===== config.mk =====
export PLATFORM = asap7
export DESIGN_NAME = branch_recovery_ctrl_flat
export DESIGN_NICKNAME = d
export VERILOG_FILES = /design/src/rtl/branch_recovery_ctrl_if.sv /design/src/rtl/branch_recovery_ctrl.sv /design/src/flat_wrapper.sv
export SDC_FILE = /design/constraint.sdc
export NUM_CORES = 1
export LEC_CHECK = 0
export BUFFER_PORTS_ARGS = -buffer_cell BUFx4_ASAP7_75t_R
export CORE_MARGIN = 1
export CORE_UTILIZATION = 55
export CORNER = TC
export DETAILED_ROUTE_END_ITERATION = 16
export PLACE_DENSITY = 0.83
export SYNTH_ARGS = -nofsm -noshare
export SYNTH_HDL_FRONTEND = slang
export SYNTH_SLANG_ARGS = --single-unit

===== constraint.sdc =====
# times in ps, capacitances in fF
create_clock -name clk -period 360 [get_ports clk]
set_clock_uncertainty 10 [all_clocks]
set_input_delay 18 -clock clk [delete_from_list [all_inputs] [get_ports clk]]
set_output_delay 18 -clock clk [all_outputs]
set_load 5 [all_outputs]

===== src/rtl/branch_recovery_ctrl_if.sv =====
// Front-end branch tag / recovery bundle between decode, branch resolution and the freelist.
// master is the recovery controller side; slave is the surrounding front end.
interface branch_recovery_ctrl_if #(
    parameter int unsigned MAX_PREDICT_DEPTH      = 4,
    parameter int unsigned MAX_PREDICT_DEPTH_BITS = $clog2(MAX_PREDICT_DEPTH)
);
    logic                              tag_req;
    logic                              tag_grant;
    logic [MAX_PREDICT_DEPTH_BITS-1:0] tag_out;
    logic                              tags_full;
    logic                              resolve_valid;
    logic [MAX_PREDICT_DEPTH_BITS-1:0] resolve_tag;
    logic                              resolve_mispredict;
    logic                              branch_shootdown;
    logic [MAX_PREDICT_DEPTH_BITS-1:0] shootdown_branch_tag;
    logic                              clear;
    logic                              recovering;
    logic [MAX_PREDICT_DEPTH-1:0]      inflight;

    modport master (
        input  tag_req,
        input  resolve_valid,
        input  resolve_tag,
        input  resolve_mispredict,
        output tag_grant,
        output tag_out,
        output tags_full,
        output branch_shootdown,
        output shootdown_branch_tag,
        output clear,
        output recovering,
        output inflight
    );

    modport slave (
        output tag_req,
        output resolve_valid,
        output resolve_tag,
        output resolve_mispredict,
        input  tag_grant,
        input  tag_out,
        input  tags_full,
        input  branch_shootdown,
        input  shootdown_branch_tag,
        input  clear,
        input  recovering,
        input  inflight
    );
endinterface


===== src/rtl/branch_recovery_ctrl.sv =====
// Branch tag allocator and misprediction recovery sequencer: hands out tags in ring order,
// frees them on resolve, and on a mispredict squashes younger tags, pulses shootdown and drains.
module branch_recovery_ctrl #(
    parameter int unsigned MAX_PREDICT_DEPTH      = 4,
    parameter int unsigned MAX_PREDICT_DEPTH_BITS = $clog2(MAX_PREDICT_DEPTH),
    parameter int unsigned DRAIN_CYCLES           = 2
) (
    input logic                    clk,
    input logic                    reset,
    branch_recovery_ctrl_if.master fe_io
);
    localparam int unsigned Depth = MAX_PREDICT_DEPTH;
    localparam int unsigned TagW  = MAX_PREDICT_DEPTH_BITS;

    typedef logic [TagW-1:0] tag_t;
    typedef enum logic [1:0] {StIdle, StShoot, StDrain} state_e;

    state_e           state_q, state_d;
    logic [3:0]       cnt_q, cnt_d;
    tag_t             head_q, head_d;
    tag_t             stag_q, stag_d;
    logic [Depth-1:0] inflight_q, inflight_d;
    logic [Depth-1:0] squash_mask;
    logic [TagW:0]    span;
    logic             res_acc;
    logic             misp_acc;
    logic             tags_full;
    logic             grant;

    assign res_acc   = fe_io.resolve_valid & inflight_q[fe_io.resolve_tag];
    assign misp_acc  = res_acc & fe_io.resolve_mispredict;
    assign tags_full = inflight_q[head_q];
    assign grant     = fe_io.tag_req & ~tags_full & (state_q == StIdle) & ~misp_acc;

    // Tags from resolve_tag up to head-1 (ring order); head == resolve_tag means the ring is full.
    always_comb begin
        squash_mask = '0;
        span        = {1'b0, tag_t'(head_q - fe_io.resolve_tag)};
        if (span == '0) begin
            span = (TagW + 1)'(Depth);
        end
        for (int unsigned i = 0; i < Depth; i++) begin
            squash_mask[i] = ({1'b0, tag_t'(tag_t'(i) - fe_io.resolve_tag)} < span);
        end
    end

    always_comb begin
        inflight_d = inflight_q;
        head_d     = head_q;
        stag_d     = stag_q;
        if (res_acc && !fe_io.resolve_mispredict) begin
            inflight_d[fe_io.resolve_tag] = 1'b0;
        end
        if (grant) begin
            inflight_d[head_q] = 1'b1;
            head_d             = head_q + tag_t'(1);
        end
        if (misp_acc) begin
            inflight_d = inflight_q & ~squash_mask;
            head_d     = fe_io.resolve_tag;
            stag_d     = fe_io.resolve_tag;
        end
    end

    always_comb begin
        state_d = state_q;
        cnt_d   = cnt_q;
        unique case (state_q)
            StIdle: begin
                if (misp_acc) begin
                    state_d = StShoot;
                end
            end
            StShoot: begin
                if (misp_acc) begin
                    state_d = StShoot;
                end else begin
                    state_d = StDrain;
                    cnt_d   = 4'(DRAIN_CYCLES);
                end
            end
            StDrain: begin
                if (misp_acc) begin
                    state_d = StShoot;
                end else if (cnt_q == 4'd1) begin
                    state_d = StIdle;
                end else begin
                    cnt_d = cnt_q - 4'd1;
                end
            end
            default: state_d = StIdle;
        endcase
    end

    always_ff @(posedge clk) begin
        if (reset) begin
            state_q    <= StIdle;
            cnt_q      <= '0;
            head_q     <= '0;
            stag_q     <= '0;
            inflight_q <= '0;
        end else begin
            state_q    <= state_d;
            cnt_q      <= cnt_d;
            head_q     <= head_d;
            stag_q     <= stag_d;
            inflight_q <= inflight_d;
        end
    end

    assign fe_io.tag_grant            = grant;
    assign fe_io.tag_out              = head_q;
    assign fe_io.tags_full            = tags_full;
    assign fe_io.branch_shootdown     = (state_q == StShoot);
    assign fe_io.shootdown_branch_tag = stag_q;
    assign fe_io.clear                = (state_q != StIdle);
    assign fe_io.recovering           = (state_q != StIdle);
    assign fe_io.inflight             = inflight_q;
endmodule


===== src/flat_wrapper.sv =====
// flat-port wrapper written by rule: the top's interface ports become plain ports
module branch_recovery_ctrl_flat 
#(
    parameter int unsigned MAX_PREDICT_DEPTH      = 4,
    parameter int unsigned MAX_PREDICT_DEPTH_BITS = $clog2(MAX_PREDICT_DEPTH),
    parameter int unsigned DRAIN_CYCLES           = 2
)
  (clk, reset, fe_io_tag_req, fe_io_resolve_valid, fe_io_resolve_tag, fe_io_resolve_mispredict, fe_io_tag_grant, fe_io_tag_out, fe_io_tags_full, fe_io_branch_shootdown, fe_io_shootdown_branch_tag, fe_io_clear, fe_io_recovering, fe_io_inflight);
  branch_recovery_ctrl_if #(.MAX_PREDICT_DEPTH(MAX_PREDICT_DEPTH), .MAX_PREDICT_DEPTH_BITS(MAX_PREDICT_DEPTH_BITS)) fe_io_i ();
  input logic clk;
  input logic reset;
  input wire logic [$bits(fe_io_i.tag_req)-1:0] fe_io_tag_req;
  input wire logic [$bits(fe_io_i.resolve_valid)-1:0] fe_io_resolve_valid;
  input wire logic [$bits(fe_io_i.resolve_tag)-1:0] fe_io_resolve_tag;
  input wire logic [$bits(fe_io_i.resolve_mispredict)-1:0] fe_io_resolve_mispredict;
  output wire logic [$bits(fe_io_i.tag_grant)-1:0] fe_io_tag_grant;
  output wire logic [$bits(fe_io_i.tag_out)-1:0] fe_io_tag_out;
  output wire logic [$bits(fe_io_i.tags_full)-1:0] fe_io_tags_full;
  output wire logic [$bits(fe_io_i.branch_shootdown)-1:0] fe_io_branch_shootdown;
  output wire logic [$bits(fe_io_i.shootdown_branch_tag)-1:0] fe_io_shootdown_branch_tag;
  output wire logic [$bits(fe_io_i.clear)-1:0] fe_io_clear;
  output wire logic [$bits(fe_io_i.recovering)-1:0] fe_io_recovering;
  output wire logic [$bits(fe_io_i.inflight)-1:0] fe_io_inflight;
  assign fe_io_i.tag_req = fe_io_tag_req;
  assign fe_io_i.resolve_valid = fe_io_resolve_valid;
  assign fe_io_i.resolve_tag = fe_io_resolve_tag;
  assign fe_io_i.resolve_mispredict = fe_io_resolve_mispredict;
  assign fe_io_tag_grant = fe_io_i.tag_grant;
  assign fe_io_tag_out = fe_io_i.tag_out;
  assign fe_io_tags_full = fe_io_i.tags_full;
  assign fe_io_branch_shootdown = fe_io_i.branch_shootdown;
  assign fe_io_shootdown_branch_tag = fe_io_i.shootdown_branch_tag;
  assign fe_io_clear = fe_io_i.clear;
  assign fe_io_recovering = fe_io_i.recovering;
  assign fe_io_inflight = fe_io_i.inflight;
  branch_recovery_ctrl #(.MAX_PREDICT_DEPTH(MAX_PREDICT_DEPTH), .MAX_PREDICT_DEPTH_BITS(MAX_PREDICT_DEPTH_BITS), .DRAIN_CYCLES(DRAIN_CYCLES)) u_core (.clk(clk), .reset(reset), .fe_io(fe_io_i));
endmodule

==> impl_metrics.toml <==
[setup_path]
ff2ff_setup_slack_ps = 81
reg2reg_depth = 5
start_kind = "flip-flop"
path_cells = "NAND2x1 -> OA211x2 -> AO211x2 -> NOR2x1 -> BUFx4"
crit_path_max_fanout = 12
worstSetupPathType = "flip-flop to primary output"
crit_path_end_kind = "primary output"
slowest_stage = "DFFHQNx1"
critPathMaxStageDelay_ps = 94
required_ps = 332
arrival_ps = 274

[place]
gp_routability_congestion = 0.511
port_buffers = 19
hpwlAfterDp_um = 220
place_inst = 178

[route]
initialDrtViolationCount = 22
num_vias = 1229
m2_length_um = 113
wl_um = 294
routed-wl-m3_um = 133
wl_per_cell_um = 1.60
drcViolationCount = 0
antenna_left = 0
wl_m4_um = 35
routed_via_density = 6.68
firstDrtPassIters = 2

[timing]
fin_tns_setup_ps = 0
setup_viol = 0
finalHoldViolCount = 0
fmax_ghz = 3.32
worst_hold_slack_ps = 3.57
finalCritPeriodShare = 0.838
worst_slew_pin_slew_ps = 93.5
grt_setup_unrepaired = "false"
period_minus_slack_ps = 302
slew_headroom = 0.708
drv_slew = 0

[clock_network]
numCtsBuffers = 3
root_buffer = "BUFx2"
tritoncts = "done"
cts_sinks = 14
post_cts_resize_count = 0
post-cts-setup-buffers = 0
clock_path_buffers = 2
cts_hold_buffers = 1
cts.clk_slew.worst_paths_ps = 28
cts_max_level = 1
clk_latency_ps = 43

[worst_hold_path]
hold-path-cell-count = 2
hold_class = "primary input to flip-flop"

[floorplanning]
die_y_um = 7.22
die_area_um2 = 52.1
coreArea_um2 = 26.6
start_util = 0.564
rows = 19
die_w_um = 7.22
ios = 20

[grt]
use_m2 = 0.185
grt_pass1_wl_um = 493
grt_max_degree = 13
grt_usage = 0.0738
grt_pass1_vias = 1087
use_m3 = 0.128
use_m4 = 0.0221
top_usage_layer = "M2"
grt_overflow = 0

[cells_and_area]
syn2layout_area_growth_pct = 19.4
final_nets = 154
drive_gt1_frac = 0.438
antennaDiodeCount = 0
fin_util = 0.673
stdcell_count = 184

[logic_synthesis]
yosysSeqAreaShare = 0.272
yosysWarnings = 1
synth-seq-cells = 14
synthDistinctLibCells = 34
syn_area_um2 = 15.0
syn-num-nets = 135
netlist_instances = 128
ys_async_sr_fraction = 0
avgSynthCellArea_um2 = 0.117
ys.flop_type = "DFFHQNx1"

[run_status]
status = "completed"

[flow_run]
max_cap_viol_count = 0

[pwr]
power.leakage_uw = 0.0169
seqPwrFrac = 0.414
p_int_uw = 89.4
p_sw_uw = 48.2
peakVddDrop_mv = 3.66
pwr-share-comb = 0.369
p_total_uw = 138
p_per_area_nw_per_um2 = 7690
pwr-share-clk = 0.217
switching_share = 0.350
[cells by family (layout without fill, tap and decap cells)]
logic type | count (synthesis) | after routing | synth area share
xor gates and xnor gates | 1 | 1 | 0.0107
and+or+nand+nor | 43 | 43 | 0.269
AOI/OAI and AO/OA | 43 | 43 | 0.330
adders and majority gates | 2 | 2 | 0.0175
DFF | 14 | 14 | 0.272
buffers and inverters | 25 | 43 | 0.100
[cell usage after synthesis (3+ instances only)]
library cell | instances | area share
DFFHQNx1 | 14 | 0.27
INVx1 | 14 | 0.041
NAND2x1 | 10 | 0.058
OA21x2 | 10 | 0.068
AND3x1 | 9 | 0.053
AO21x1 | 9 | 0.053
OA211x2 | 7 | 0.054
AND2x2 | 6 | 0.035
AOI21x1 | 6 | 0.047
BUFx2 | 5 | 0.024
OR2x2 | 4 | 0.023
INVx2 | 3 | 0.012
NOR2x1 | 3 | 0.018
[cells in the final DEF, fill, tap and decap left out, types with 4 or more instances in the layout]
cell	count
AOI21x1	6
AO21x1	9
OA21x2	10
AND2x2	6
INVx1	14
OA211x2	7
NAND2x1	10
BUFx4	19
AND3x1	9
BUFx2	5
DFFHQNx1	14
OR2x2	4
[worst paths after layout]
check | start | to
setup / recovery | u_core.fe_io.tag_out[1]$_SDFFE_PP0P_ | fe_io_tag_grant
hold / removal | fe_io_resolve_tag[0] | u_core.fe_io.tag_out[0]$_SDFFE_PP0P_
setup reg to reg | u_core.fe_io.tag_out[1]$_SDFFE_PP0P_ | u_core.fe_io.inflight[2]$_SDFF_PP0_
hold reg to reg | u_core.fe_io.shootdown_branch_tag[0]$_SDFFE_PP0P_ | u_core.fe_io.shootdown_branch_tag[0]$_SDFFE_PP0P_
[flip-flops by register name, summed over array words and instances, names as in the netlist]
name                               cells
u_core.cnt_q                           4
u_core.fe_io.inflight                  4
u_core.fe_io.shootdown_branch_tag      2
u_core.fe_io.tag_out                   2
u_core.state_q                         2
[power groups by stage]
stage                     clock network (uW)  logic (uW)  registers [uW]
after global routing                    31.9        52.7            57.3
after detailed placement                   0        50.2            59.0
final                                   29.8        50.8            57.0
after global placement                     0        49.8            58.9
after floorplan                            0        42.5            55.9
after CTS                               30.0        50.6            57.0
[final cells by class]
type	count	area, um^2
fillers	151	8.70
multi-input cells	89	9.40
repair buffers	21	2.08
well taps	38	1.11
clock buffers	4	0.335
flip-flops and latches	14	4.08
inverters	18	0.875
[worst max-delay path: cells and delay by family, from the launching register on]
| kind | cells | cell delay, ps |
|---|---|---|
| flops | 1 | 94 |
| buf+inv | 1 | 29 |
| compound gates | 2 | 73 |
| simple gates | 2 | 32 |
[routing by layer]
| layer | up-vias | share of wire |
|---|---|---|
| M1 | 485 | - |
| M2 | 638 | 0.38 |
| M3 | 91 | 0.45 |
| M4 | 15 | 0.12 |
| M5 | 0 | 0.037 |
| M6 | 0 | 0 |
| M7 | - | 0 |
[metrics by stage]
step	setup slack, ps	area, um^2
2_1_floorplan	94.0	15.0
3_3_place_gp	84.9	17.4
3_5_place_dp	80.1	17.4
4_1_cts	59.9	17.8
5_1_grt	49.7	17.9
6_report	58.4	17.9
No activity file was read; power rests on OpenSTA's default activity.
